$ cat src/rtl/uart_pkg.sv
// uart_pkg: shared definitions for the UART receive path.
//   rx_state_t      - receiver FSM state encoding (legacy-compatible constants)
//   baud_cnt_width  - width of the baud down-counter for a given half-bit period
//   bit_idx_width   - width of the data-bit index for a given payload size
package uart_pkg;

  typedef logic [2:0] rx_state_t;

  localparam rx_state_t IDLE      = 3'd0;
  localparam rx_state_t START     = 3'd1;
  localparam rx_state_t DATA      = 3'd2;
  localparam rx_state_t PARITY    = 3'd3;
  localparam rx_state_t STOP      = 3'd4;
  localparam rx_state_t WAIT_IDLE = 3'd5;

  // The counter must hold a full bit period minus one (2*half - 1).
  function automatic int unsigned baud_cnt_width(input int unsigned clk_per_half_bit);
    return $clog2(2 * clk_per_half_bit);
  endfunction

  function automatic int unsigned bit_idx_width(input int unsigned data_bits);
    return $clog2(data_bits);
  endfunction

endpackage

$ cat src/rtl/sync_fifo.sv
// sync_fifo: first-word-fall-through synchronous FIFO.
//   clk, rstn        - clock, synchronous active-low reset (empties the FIFO)
//   push, wdata      - write request and data
//   push_ok          - write accepted this cycle (not full, or full with a pop)
//   pop              - read request; ignored while empty
//   rdata, rvalid    - head entry and non-empty flag
//   count            - occupancy, 0..DEPTH
// DEPTH must be a power of two so the pointers wrap naturally.
module sync_fifo
#(
  parameter int unsigned WIDTH = 8,
  parameter int unsigned DEPTH = 16
) (
  input  logic                     clk,
  input  logic                     rstn,
  input  logic                     push,
  input  logic [WIDTH-1:0]         wdata,
  output logic                     push_ok,
  input  logic                     pop,
  output logic [WIDTH-1:0]         rdata,
  output logic                     rvalid,
  output logic [$clog2(DEPTH):0]   count
);

  localparam int unsigned PTR_W = $clog2(DEPTH);
  localparam logic [PTR_W:0] FULL = (PTR_W + 1)'(DEPTH);

  logic [WIDTH-1:0] mem_q [DEPTH];
  logic [PTR_W-1:0] wptr_q, rptr_q;
  logic [PTR_W:0]   count_q;
  logic             do_push, do_pop;

  assign do_pop  = pop && (count_q != '0);
  // A full FIFO still takes a write when the head leaves in the same cycle.
  assign do_push = push && ((count_q < FULL) || do_pop);

  always_ff @(posedge clk) begin
    if (!rstn) begin
      wptr_q  <= '0;
      rptr_q  <= '0;
      count_q <= '0;
    end else begin
      if (do_push) wptr_q <= wptr_q + 1'b1;
      if (do_pop)  rptr_q <= rptr_q + 1'b1;
      case ({do_push, do_pop})
        2'b10:   count_q <= count_q + 1'b1;
        2'b01:   count_q <= count_q - 1'b1;
        default: count_q <= count_q;
      endcase
    end
  end

  // Storage needs no reset; entries are only visible once written.
  always_ff @(posedge clk) begin
    if (do_push) mem_q[wptr_q] <= wdata;
  end

  assign push_ok = do_push;
  assign rdata   = mem_q[rptr_q];
  assign rvalid  = (count_q != '0);
  assign count   = count_q;

endmodule

$ cat src/rtl/uart_rx_fifo.sv
// uart_rx_fifo: UART receiver with a built-in receive FIFO.
//   clk, rstn   - clock, synchronous active-low reset
//   rxd         - asynchronous serial input, idles high
//   rdata       - FIFO head, valid while rvalid is high
//   rvalid      - FIFO not empty
//   rready      - consumer accepts rdata; pop on rvalid && rready
//   count       - FIFO occupancy, 0..DEPTH
//   ferr        - one-cycle pulse: bad stop bit
//   perr        - one-cycle pulse: parity mismatch (constant 0 without parity)
//   overrun     - one-cycle pulse: good frame dropped because the FIFO was full
// Build option: define UART_RX_PARITY_EN to add a parity bit after the data
// bits; PARITY_ODD then selects odd (1) or even (0) parity.
module uart_rx_fifo
  import uart_pkg::*;
#(
  parameter int unsigned CLK_PER_HALF_BIT = 434,
  parameter int unsigned DATA_BITS        = 8,
  parameter int unsigned DEPTH            = 16,
  parameter int unsigned PARITY_ODD       = 0
) (
  input  logic                   clk,
  input  logic                   rstn,
  input  logic                   rxd,
  output logic [DATA_BITS-1:0]   rdata,
  output logic                   rvalid,
  input  logic                   rready,
  output logic [$clog2(DEPTH):0] count,
  output logic                   ferr,
  output logic                   perr,
  output logic                   overrun
);

  localparam int unsigned CNT_W = baud_cnt_width(CLK_PER_HALF_BIT);
  localparam int unsigned BIT_W = bit_idx_width(DATA_BITS);

  localparam logic [CNT_W-1:0] HALF_RELOAD = CNT_W'(CLK_PER_HALF_BIT - 1);
  localparam logic [CNT_W-1:0] FULL_RELOAD = CNT_W'(2 * CLK_PER_HALF_BIT - 1);
  localparam logic [BIT_W-1:0] LAST_BIT    = BIT_W'(DATA_BITS - 1);

  if (CLK_PER_HALF_BIT < 4 || DATA_BITS < 5 || DATA_BITS > 9 || DEPTH < 2 ||
      (DEPTH & (DEPTH - 1)) != 0 || PARITY_ODD > 1) begin : g_bad_cfg
    $error("uart_rx_fifo: unsupported parameter set");
  end

  // Input synchroniser; resets to the idle level so reset release is quiet.
  logic [1:0] sync_q;
  logic       rxs;

  always_ff @(posedge clk) begin
    if (!rstn) sync_q <= 2'b11;
    else       sync_q <= {sync_q[0], rxd};
  end

  assign rxs = sync_q[1];

  rx_state_t            state_q, state_d;
  logic [CNT_W-1:0]     cnt_q, cnt_d;
  logic [BIT_W-1:0]     bit_q, bit_d;
  logic [DATA_BITS-1:0] shreg_q, shreg_d;
  logic                 ferr_q, ferr_d;
  logic                 overrun_q;
  logic                 baud_tick;
  logic                 push, push_ok;

`ifdef UART_RX_PARITY_EN
  logic par_bad_q, par_bad_d;
  logic perr_q, perr_d;
`endif

  assign baud_tick = (cnt_q == '0);

  always_comb begin
    state_d = state_q;
    cnt_d   = cnt_q;
    bit_d   = bit_q;
    shreg_d = shreg_q;
    ferr_d  = 1'b0;
    push    = 1'b0;
`ifdef UART_RX_PARITY_EN
    par_bad_d = par_bad_q;
    perr_d    = 1'b0;
`endif
    case (state_q)
      IDLE: begin
        if (!rxs) begin
          cnt_d   = HALF_RELOAD;
          state_d = START;
        end
      end
      START: begin
        if (!baud_tick) begin
          cnt_d = cnt_q - 1'b1;
        end else if (rxs) begin
          // Line went back high before mid start bit: a glitch, not a frame.
          state_d = IDLE;
        end else begin
          cnt_d   = FULL_RELOAD;
          bit_d   = '0;
          state_d = DATA;
        end
      end
      DATA: begin
        if (!baud_tick) begin
          cnt_d = cnt_q - 1'b1;
        end else begin
          // LSB arrives first, so shift in from the top.
          shreg_d = {rxs, shreg_q[DATA_BITS-1:1]};
          cnt_d   = FULL_RELOAD;
          if (bit_q == LAST_BIT) begin
`ifdef UART_RX_PARITY_EN
            state_d = PARITY;
`else
            state_d = STOP;
`endif
          end else begin
            bit_d = bit_q + 1'b1;
          end
        end
      end
`ifdef UART_RX_PARITY_EN
      PARITY: begin
        if (!baud_tick) begin
          cnt_d = cnt_q - 1'b1;
        end else begin
          par_bad_d = (((^shreg_q) ^ rxs) != PARITY_ODD[0]);
          cnt_d     = FULL_RELOAD;
          state_d   = STOP;
        end
      end
`endif
      STOP: begin
        if (!baud_tick) begin
          cnt_d = cnt_q - 1'b1;
        end else if (!rxs) begin
          // Framing error wins over parity; wait out any break condition.
          ferr_d  = 1'b1;
          state_d = WAIT_IDLE;
        end
`ifdef UART_RX_PARITY_EN
        else if (par_bad_q) begin
          perr_d  = 1'b1;
          state_d = IDLE;
        end
`endif
        else begin
          push    = 1'b1;
          state_d = IDLE;
        end
      end
      WAIT_IDLE: begin
        if (rxs) state_d = IDLE;
      end
      default: state_d = IDLE;
    endcase
  end

  always_ff @(posedge clk) begin
    if (!rstn) begin
      state_q   <= IDLE;
      cnt_q     <= '0;
      bit_q     <= '0;
      shreg_q   <= '0;
      ferr_q    <= 1'b0;
      overrun_q <= 1'b0;
    end else begin
      state_q   <= state_d;
      cnt_q     <= cnt_d;
      bit_q     <= bit_d;
      shreg_q   <= shreg_d;
      ferr_q    <= ferr_d;
      overrun_q <= push && !push_ok;
    end
  end

`ifdef UART_RX_PARITY_EN
  always_ff @(posedge clk) begin
    if (!rstn) begin
      par_bad_q <= 1'b0;
      perr_q    <= 1'b0;
    end else begin
      par_bad_q <= par_bad_d;
      perr_q    <= perr_d;
    end
  end

  assign perr = perr_q;
`else
  assign perr = 1'b0;
`endif

  assign ferr    = ferr_q;
  assign overrun = overrun_q;

  sync_fifo #(
    .WIDTH(DATA_BITS),
    .DEPTH(DEPTH)
  ) u_fifo (
    .clk    (clk),
    .rstn   (rstn),
    .push   (push),
    .wdata  (shreg_q),
    .push_ok(push_ok),
    .pop    (rready),
    .rdata  (rdata),
    .rvalid (rvalid),
    .count  (count)
  );

endmodule

$ cat config.mk
export PLATFORM = asap7
export DESIGN_NAME = uart_rx_fifo
export DESIGN_NICKNAME = d
export VERILOG_FILES = /design/src/rtl/uart_pkg.sv /design/src/rtl/sync_fifo.sv /design/src/rtl/uart_rx_fifo.sv
export SDC_FILE = /design/constraint.sdc
export NUM_CORES = 1
export LEC_CHECK = 0
export ABC_CLOCK_PERIOD_IN_PS = 690
export BUFFER_PORTS_ARGS = -buffer_cell BUFx4_ASAP7_75t_R
export CAP_MARGIN = 20
export CELL_PAD_IN_SITES_DETAIL_PLACEMENT = 0
export CELL_PAD_IN_SITES_GLOBAL_PLACEMENT = 1
export CORE_ASPECT_RATIO = 0.8
export CORE_MARGIN = 3
export CORE_UTILIZATION = 54
export CORNER = BC
export CTS_BUF_LIST = BUFx16f_ASAP7_75t_R
export DETAILED_ROUTE_END_ITERATION = 16
export MAX_ROUTING_LAYER = M5
export PLACE_DENSITY = 0.85
export SETUP_SLACK_MARGIN = 2.0
export SLEW_MARGIN = 0
export SYNTH_ARGS = -nofsm -noshare
export SYNTH_HDL_FRONTEND = slang
export SYNTH_SLANG_ARGS = --single-unit
$ cat constraint.sdc
# times in ps, capacitances in fF
create_clock -name clk -period 690 [get_ports clk]
set_input_delay 69 -clock clk [delete_from_list [all_inputs] [get_ports clk]]
set_output_delay 69 -clock clk [all_outputs]
set_load 2 [all_outputs]
==> results of run 1 <==
==> cell type report <==
type                       count  share of cell area
inverter                      97             0.03233
clock buffer                  21             0.05133
tie                            1           0.0003333
sequential                   173              0.3846
tap                           98             0.02178
multi-input combinational    641              0.4870
timing repair buffer          21             0.01611
clock inverter                10            0.006556
==> metal layers <==
metal	vias to the layer above	global-route usage
M6	0	-
M7	-	-
M1	3254	-
M3	378	0.1055
M4	42	0.01921
M5	0	0.009622
M2	4461	0.1653
==> critical path: stages (launching register included) <==
cell	delay, ps
DFFHQNx2	115
BUFx3	56
NAND2x1	10
OA211x2	29
OR3x1	23
AND3x1	13
AO21x1	15
BUFx4	19
==> cells in the final DEF (no fill, tap or decap), types with 19 or more instances in the layout <==
cell / instances
OR3x1: 30
OA211x2: 70
AND3x1: 27
DFFHQNx1: 172
OA21x2: 147
BUFx16f: 21
NAND2x1: 202
BUFx4: 19
AO21x1: 42
INVx1: 97
==> report_power, final <==
group,switching [mW],internal (mW),leakage [nW]
Clock,0.173,0.285,7.49
Combinational,0.118,0.129,65.5
Sequential,0.0404,0.400,23.2
Total,0.331,0.814,96.2
==> state kept, by name, indices dropped and copies added (netlist names), named ones only <==
register and count:
state_q 3, u_fifo.wptr_q 4, ferr 1, shreg_q 8, u_fifo.count 5, bit_q 3, u_fifo.rptr_q 4, sync_q 2
u_fifo.mem_q 128, cnt_q 10, overrun 1
==> worst max-delay path by stage <==
stage	startpoint	to	slack, ps	depth (start not counted)
after floorplan	cnt_q[0]	u_fifo.count[3]	417	12
after global placement	flop	rdata[2]	309	7
after detailed placement	flop	rdata[2]	311	7
after CTS	flop	rdata[2]	256	7
after global routing	flop	rdata[0]	239	7
final	flop	rdata[0]	246	7
==> kinds of logic after synthesis <==
kind of cell               after synthesis  synth area share
and+or+nand+nor                        336            0.2427
AOI/OAI and AO/OA                      298            0.2519
buffers and inverters                  183           0.09764
DFF                                    173            0.3979
xor gates and xnor gates                 5          0.006325
adders and majority gates                2          0.003220
other                                    1         0.0003450
==> through the flow <==
stage	cells	cell area [um2]	setup slack, ps	total power, mW
after CTS	1062	131.2	256.5	1.150
final	1062	131.2	246.1	1.146
after global routing	1062	131.2	238.7	1.173
after global placement	1031	123.6	309.2	0.7006
after floorplan	998	126.8	416.6	0.6668
after detailed placement	1031	123.6	310.9	0.7006
==> metrics.md, run 1 <==
| Metric | Value |
|---|---|
| Outcome | `finished, final reports clean` |
| Row count | `49` |
| Reg-to-reg startpoint | `cnt_q[6]` |
| Multi-input gate area | `63.90 um2` |
| CTS tree | `built` |
| Asr flop ratio synth | `0` |
| WL M4 | `181 um` |
| Skew-Pair Late Insertion Delay | `50 ps` |
| Min-delay src | `sync_q[0]` |
| Setup TNS | `0 ps` |
| Initial Util | `0.5615` |
| WS Path Type | `flop to output pin` |
| WHS Endpoint | `sync_q[1]` |
| # fillers | `1185` |
| Setup crit end kind | `output pin` |
| R2r endpoint | `u_fifo.count[3]` |
| H-tree depth | `4` |
| Worst Reg-to-Reg Cells | `10` |
| Cell Area, Synth | `126.8 um2` |
| PortBufs | `19` |
| Final min period | `443.9 ps` |
| Drt initial violations | `178` |
| Synthesized Nets | `1004` |
| Req. time, crit path | `621 ps` |
| Leak | `96.21 nW` |
| Root buffer cell | `BUFx16f` |
| Cells after Synth | `998` |
| DIE HEIGHT | `19.70 um` |
| CTS Buf Count | `17` |
| Final Hold Vio Count | `0` |
| Reg area | `50.46 um2` |
| Slew @ Worst Pin | `277.4 ps` |
| Top post-synthesis cells by area | `DFFHQNx1 40%, NAND2x1 14%, OA21x2 12%` |
| Post-Route WL | `2330 um` |
| Fin crit share | `0.6434` |
| Syn. warnings | `1` |
| Global-route wire length before repair | `3658 um` |
| Gates resized, CTS repair | `0` |
| Most used flip-flop cell after synthesis | `DFFHQNx1` |
| Final setup fails | `0` |
| Vias in the first global route | `6896` |
| Largest net degree at the start of global routing | `75` |
| Residual DRC | `0` |
| Max_cap viols | `0` |
| Die width | `23.13 um` |
| Post-synth top area share | `0.3979` |
| Drt via density | `7.660` |
| Clock sink count | `173` |
| Worst Path Arrival | `375 ps` |
| Most frequent cells after synthesis | `202 x NAND2x1, 173 x DFFHQNx1, 147 x OA21x2` |
| Final Util | `0.5812` |
| Count of cell types in the netlist | `35` |
| CTS clk-pin slew, worst paths | `10 ps` |
| Routed len/inst | `2.194 um` |
| IO Pins | `21` |
| Worst hold path type | `flop to flop` |
| Via count | `8135` |
| Share of layout cells above drive strength 1 | `0.3195` |
| Routed length on M2 | `1112 um` |
| GRT overflow | `0` |
| RSZ-0062 raised after global routing | `false` |
| Reg2Reg Setup Slack | `387 ps` |
| Fin. max-slew vios | `0` |
| Total die area | `455.8 um2` |
| Clk buf depth | `2` |
| Overall routing resource usage | `0.08009` |
| Setup bufs post-CTS | `0` |
| Top Metal Used | `M5` |
| Crit start category | `flop` |
| Hold Buf Count CTS | `0` |
| Crit path max fanout | `74` |
| DP Wirelength | `1527 um` |
| Dominant cell type by area after synthesis | `DFFHQNx1` |
| DR WL M3 | `1006 um` |
| Most common cell in the netlist | `NAND2x1` |
| Mean Syn Cell Area | `0.1270 um2` |
| Seq/Total Area, Yosys | `0.3979` |
| Hold path cells | `1` |
| Achievable frequency | `2.253 GHz` |
| DR pass1 iterations | `4` |
| Ant. Diodes | `0` |
| Core area | `225.8 um2` |
| PwrDens | `8732 nW/um2` |
| Clk_skew | `5.972 ps` |
| Final ANT Viol Nets | `0` |
| Hold_ws | `31.08 ps` |
| Worst VDD drop | `0.003691 V` |
| Worst slew margin | `0.1333` |
| GP Congestion | `0.6013` |
| Synth Register Bits | `173` |
| Area growth, synth to finish | `3.508%` |
| Final net count | `958` |
No activity file was read; power rests on OpenSTA's default activity.
==> run 2: changes to the inputs <==
Settings changed: ABC_CLOCK_PERIOD_IN_PS 690 to 420, CORE_UTILIZATION 54 to 50, PLACE_DENSITY 0.85 to 0.79.
Clock period 690 ps to 420 ps, I/O delays scaled along.
==> run 2 against run 1 <==
Global-route usage fell by 0.21 points; first-iteration DRC count is 5.6% lower; sequential power is 54% higher; core utilization is 4.2 points lower; largest power group unchanged; clock skew is 1.2 ps lower; count of clock-buffer cells in the layout unchanged; combinational power is 83% higher; register-to-register slack worse by 270 ps.
==> metrics.md, run 2 (same netlist as run 1, synthesis figures left out) <==
| Metric | Value |
|---|---|
| Setup TNS | `0 ps (unchanged)` |
| Drt initial violations | `168 (-5.6%)` |
| Req. time, crit path | `378 ps (-243 ps)` |
| Drt via density | `7.557 (-1.3%)` |
| Worst slack, placed | `126.1 ps (-184.8 ps)` |
| Residual DRC | `0 (unchanged)` |
| Worst Path Arrival | `306 ps (-69 ps)` |
| Fin crit share | `0.8279` |
| H-tree depth | `4 (unchanged)` |
| Via count | `8071 (-0.79%)` |
| Leak | `96.51 nW (+0.31%)` |
| Comb power frac | `0.238 (+0.022)` |
| Row count | `51 (+4.1%)` |
| DP Cell Count | `1036 (+0.48%)` |
| Pint | `1.343 mW (+65%)` |
| Sequential Power Share | `0.357 (-0.027)` |
| Root buffer cell | `BUFx16f` |
| Hold Buf Count CTS | `0 (unchanged)` |
| PwrDens | `14400 nW/um2 (+65%)` |
| Setup bufs post-CTS | `0 (unchanged)` |
| Top flop regs | `u_fifo.mem_q: 128 flops, cnt_q: 10 flops, shreg_q: 8 flops` |
| Switching Share | `0.2939 (+0.004708)` |
| Final setup fails | `0 (unchanged)` |
| Max FFs per register | `128 (unchanged)` |
| Placement Cell Area | `123.8 um2 (+0.17%)` |
| Hold_ws | `13.41 ps (-17.67 ps)` |
| Design Power | `1.901 mW (+66%)` |
| PortBufs | `19 (unchanged)` |
| Area growth, synth to finish | `4.152%` |
| Crit start category | `flop` |
| Most common library cell in the layout ignoring fill and taps | `NAND2x1` |
| Worst hold path type | `input pin to flop` |
| Max_cap viols | `0 (unchanged)` |
| Setup crit end kind | `output pin` |
| Sw Pwr | `0.5588 mW (+69%)` |
| GP Congestion | `0.5821 (-3.2%)` |
| Outcome | `finished, final reports clean` |
| Total die area | `481.8 um2 (+5.7%)` |
| Initial Util | `0.5182 (-0.04334)` |
| Setup WS post-layout | `72.30 ps (-173.8 ps)` |
| Die width | `23.80 um (+2.9%)` |
| Most frequent cells in the layout | `202 x NAND2x1, 172 x DFFHQNx1, 147 x OA21x2, 98 x INVx1, 70 x OA211x2` |
| Gates resized, CTS repair | `0 (unchanged)` |
| Slew @ Worst Pin | `207.8 ps (-69.55 ps)` |
| Fin. max-slew vios | `0 (unchanged)` |
| Global-route wire length before repair | `3742 um (+2.3%)` |
| WS Path Type | `flop to output pin` |
| IO Pins | `21 (unchanged)` |
| Finished Cell Area | `132.0 um2 (+0.62%)` |
| Skew-Pair Late Insertion Delay | `48 ps (-2 ps)` |
| Routed len/inst | `2.218 um (+1.1%)` |
| CTS clk-pin slew, worst paths | `11 ps (about the same)` |
| DR pass1 iterations | `4 (unchanged)` |
| Final ANT Viol Nets | `0 (unchanged)` |
| Worst slew margin | `0.3506 (+0.2173)` |
| Overall routing resource usage | `0.07795 (-0.002149)` |
| Clk_skew | `4.760 ps (-1.212 ps)` |
| Final min period | `347.7 ps` |
| Final Util | `0.5397 (-0.04152)` |
| DIE HEIGHT | `20.24 um (+2.7%)` |
| Achievable frequency | `2.876 GHz` |
| CTS tree | `built` |
| Largest net degree at the start of global routing | `66 (-12%)` |
| Finished Layout Cells | `1068 (+0.56%)` |
| # fillers | `1254 (+5.8%)` |
| Final Hold Vio Count | `0 (unchanged)` |
| CTS Buf Count | `17 (unchanged)` |
| Ant. Diodes | `0 (unchanged)` |
| RSZ-0062 raised after global routing | `false` |
| Post-Route WL | `2369 um (+1.7%)` |
| Clk buf depth | `2 (unchanged)` |
| GRT overflow | `0 (unchanged)` |
| Top reg by flops | `u_fifo.mem_q` |
| Share of layout cells above drive strength 1 | `0.3199 (+0.0003737)` |
| Clock sink count | `173 (unchanged)` |
| DP Wirelength | `1527 um (about the same)` |
| Clock power frac | `0.404 (+0.005)` |
| Worst VDD drop | `0.005642 V (+53%)` |
| Core area | `244.6 um2 (+8.4%)` |
| Crit path max fanout | `65 (-12%)` |
| Vias in the first global route | `6965 (+1.0%)` |
| Final net count | `959 (+0.10%)` |
-- run 2: power groups by stage --
stage	sequential (mW)	clock (mW)	combinational (mW)
floorplan	0.694	0	0.401
global placement	0.700	0	0.455
detailed placement	0.699	0	0.455
CTS	0.680	0.775	0.456
global route	0.680	0.795	0.475
finish	0.680	0.769	0.453
-- run 2: worst max-delay path, stage by stage, from the launching register on --
cell      delay [ps]
DFFHQNx2          43
BUFx3             35
OA211x2           55
OR3x1             22
AND3x1            13
AO21x1            16
BUFx4             20
-- run 2: worst paths after layout --
check	from	end	slack (ps)	depth (start not counted)
setup / recovery	flop	rdata[4]	72	6
setup reg to reg	cnt_q[6]	u_fifo.count[3]	118	10
hold reg to reg	sync_q[0]	sync_q[1]	31	1
hold / removal	rxd	sync_q[0]	13	2
-- run 2: routing by layer --
metal	GRT usage	wire (um)	up-vias	share of wire
M7	-	0	-	0
M6	-	0	0	0
M5	0.01296	42	0	0.018
M4	0.01559	136	46	0.057
M3	0.1030	1028	287	0.43
M2	0.1606	1161	4481	0.49
M1	-	-	3257	-
-- run 2: cell type report --
class                           instances  area, um2  share of cell area
Clock buffer                           21      6.736             0.05102
Clock inverter                         11      1.473             0.01115
Inverter                               97      4.243             0.03213
Multi-Input combinational cell        641      63.90              0.4840
Sequential cell                       173      50.46              0.3822
Tap cell                              102      2.974             0.02253
Tie cell                                1    0.04374           0.0003313
Timing Repair Buffer                   22      2.202             0.01667
==> run 3: changes to the inputs <==
Settings changed: ABC_CLOCK_PERIOD_IN_PS 420 to 300, CORE_UTILIZATION 50 to 45, PLACE_DENSITY 0.79 to 0.75.
Clock period 420 ps to 300 ps, I/O delays scaled along.
==> run 3 against run 2 <==
Sequential cell count stayed put; die area is 8.0% higher; clock power rose by 38%; sequential power rose by 40%; register-to-register slack lost 88 ps; final cell count is 3.5% higher; combinational power is 50% higher; critical path depth is 2 higher; sequential share of layout area fell by 0.75 points.
==> metrics.md, run 3 (same netlist as run 1, synthesis figures left out) <==
| Metric | Value |
|---|---|
| Outcome | `finished, final reports clean` |
| Clk_skew | `5.363 ps (+0.6032 ps)` |
| CTS clk-pin slew, worst paths | `13 ps (+2 ps)` |
| CTS tree | `built` |
| Crit path max fanout | `36 (-45%)` |
| H-tree depth | `4 (unchanged)` |
| Worst path buffer plus inverter count | `3 (+1)` |
| Top flop regs | `u_fifo.mem_q: 128 flops, cnt_q: 10 flops, shreg_q: 8 flops` |
| Initial Util | `0.4640 (-0.05418)` |
| Ant. Diodes | `0 (unchanged)` |
| Crit path max-delay family | `buffers and inverters` |
| RSZ-0062 raised after global routing | `false` |
| PortBufs | `19 (unchanged)` |
| Core area | `273.2 um2 (+12%)` |
| GP Congestion | `0.5827 (+0.10%)` |
| Max FFs per register | `128 (unchanged)` |
| Reg2Reg Setup Slack | `30 ps (-88 ps)` |
| Most common library cell in the layout ignoring fill and taps | `NAND2x1` |
| Area growth, synth to finish | `6.257%` |
| Vias in the first global route | `7115 (+2.2%)` |
| Setup TNS | `0 ps (unchanged)` |
| Drt via density | `7.481 (-1.0%)` |
| CTS Buf Count | `17 (unchanged)` |
| Final net count | `990 (+3.2%)` |
| Worst hold path type | `input pin to flop` |
| Share of layout cells above drive strength 1 | `0.3400 (+0.02014)` |
| Root buffer cell | `BUFx16f` |
| Final min period | `288.8 ps` |
| Finished Cell Area | `134.7 um2 (+2.0%)` |
| Reg area | `50.48 um2 (about the same)` |
| Clock sink count | `173 (unchanged)` |
| Routed len/inst | `2.190 um (-1.3%)` |
| Drt initial violations | `176 (+4.8%)` |
| Worst VDD drop | `0.007638 V (+35%)` |
| Req. time, crit path | `270 ps (-108 ps)` |
| Cell mode on critical path | `BUFx6f` |
| Max_cap viols | `0 (unchanged)` |
| Final setup fails | `0 (unchanged)` |
| Post-Route WL | `2420 um (+2.2%)` |
| Reg-to-reg startpoint | `cnt_q[7]` |
| Skew-Pair Late Insertion Delay | `48 ps (about the same)` |
| Slew @ Worst Pin | `115.2 ps (-92.64 ps)` |
| Die width | `24.77 um (+4.0%)` |
| Critical path's largest stage delay | `41 ps (-14 ps)` |
| Leak | `101.1 nW (+4.8%)` |
| Via count | `8267 (+2.4%)` |
| WS Path Type | `flop to output pin` |
| Slowest cell on the critical path | `DFFHQNx2` |
| Achievable frequency | `3.463 GHz` |
| # fillers | `1383 (+10%)` |
| Fin crit share | `0.9626` |
| Most frequent cells in the layout | `202 x NAND2x1, 171 x DFFHQNx1, 147 x OA21x2, 100 x INVx1, 70 x OA211x2` |
| Setup crit end kind | `output pin` |
| Row count | `54 (+5.9%)` |
| Total die area | `520.4 um2 (+8.0%)` |
| Residual DRC | `0 (unchanged)` |
| Worst slew margin | `0.6401 (+0.2895)` |
| DIE HEIGHT | `21.01 um (+3.8%)` |
| GRT overflow | `0 (unchanged)` |
| Multi-input gate area | `63.90 um2 (unchanged)` |
| DR pass1 iterations | `3 (-1)` |
| Crit-path cells | `BUFx6f, BUFx6f, NAND2x1, OA211x2, OR3x1, AND3x1, AO21x1, BUFx4` |
| Final ANT Viol Nets | `0 (unchanged)` |
| Min-delay src | `rready` |
| Global-route wire length before repair | `3767 um (+0.67%)` |
| PwrDens | `19960 nW/um2 (+39%)` |
| Fin. max-slew vios | `0 (unchanged)` |
| DP Wirelength | `1597 um (+4.6%)` |
| Clk buf depth | `2 (unchanged)` |
| Top reg by flops | `u_fifo.mem_q` |
| Overall routing resource usage | `0.07277 (-0.005175)` |
| Placement Cell Area | `126.5 um2 (+2.1%)` |
| Worst Path Arrival | `259 ps (-47 ps)` |
| IO Pins | `21 (unchanged)` |
| Final Hold Vio Count | `0 (unchanged)` |
| Crit start category | `flop` |
| Largest net degree at the start of global routing | `38 (-42%)` |
## run 3: final cells by class
class / count / share of cell area
Tie cell: 1 / 0.0003247
Clock buffer: 22 / 0.05239
Sequential cell: 173 / 0.3747
Inverter: 97 / 0.03150
Clock inverter: 10 / 0.004329
Timing Repair Buffer: 53 / 0.03897
Tap cell: 108 / 0.02338
Multi-Input combinational cell: 641 / 0.4744
## run 3: worst paths after layout
check / to / depth (start not counted)
max reg2reg: u_fifo.count[3] / 10
min reg2reg: sync_q[1] / 1
min: overrun / 3
max: rdata[5] / 8
## run 3: where the power goes
| part | total (mW) | switching (mW) | internal, mW |
|---|---|---|---|
| logic | 0.678 | 0.353 | 0.325 |
| clock network | 1.06 | 0.383 | 0.676 |
| registers | 0.952 | 0.0306 | 0.921 |
## run 3: metal layers
layer,up-vias,global-route usage,routed length [um]
M2,4632,0.1475,1178
M1,3319,-,-
M7,-,-,0
M6,0,-,0
M5,0,0.01364,45
M4,44,0.01202,123
M3,272,0.09881,1073
## run 3: worst register-to-register path: stages (launching register included)
cell and delay (ps):
DFFHQNx1 49, AND4x1 36, NAND3x2 16, OA21x2 33, FAx1 29, INVx1 14, FAx1 21, INVx1 9
AND4x1 15, OR3x1 23, AOI21x1 9
## run 3: stage by stage
| step | util | power, mW | hold slack (ps) | std cells | worst slack, ps |
|---|---|---|---|---|---|
| after floorplan | - | 1.533 | 30.38 | 998 | 26.63 |
| after global placement | 0.4630 | 1.642 | 30.78 | 1067 | 38.22 |
| after detailed placement | 0.4630 | 1.642 | 30.84 | 1067 | 37.51 |
| after CTS | 0.4912 | 2.687 | 3.159 | 1100 | 2.752 |
| after global routing | 0.4931 | 2.757 | 8.597 | 1105 | 2.858 |
| final | 0.4931 | 2.689 | 10.31 | 1105 | 11.21 |
## run 3: what timing repair did
item | in CTS | in global routing
setup buffers | 0 | 5
setup endpoints to repair | 3 | 8
hold endpoints to repair | 1 | 0
hold buffers | 1 | 0
gates resized for setup | 1 | 0
gates cloned | 0 | 0
pin swaps | 0 | 0
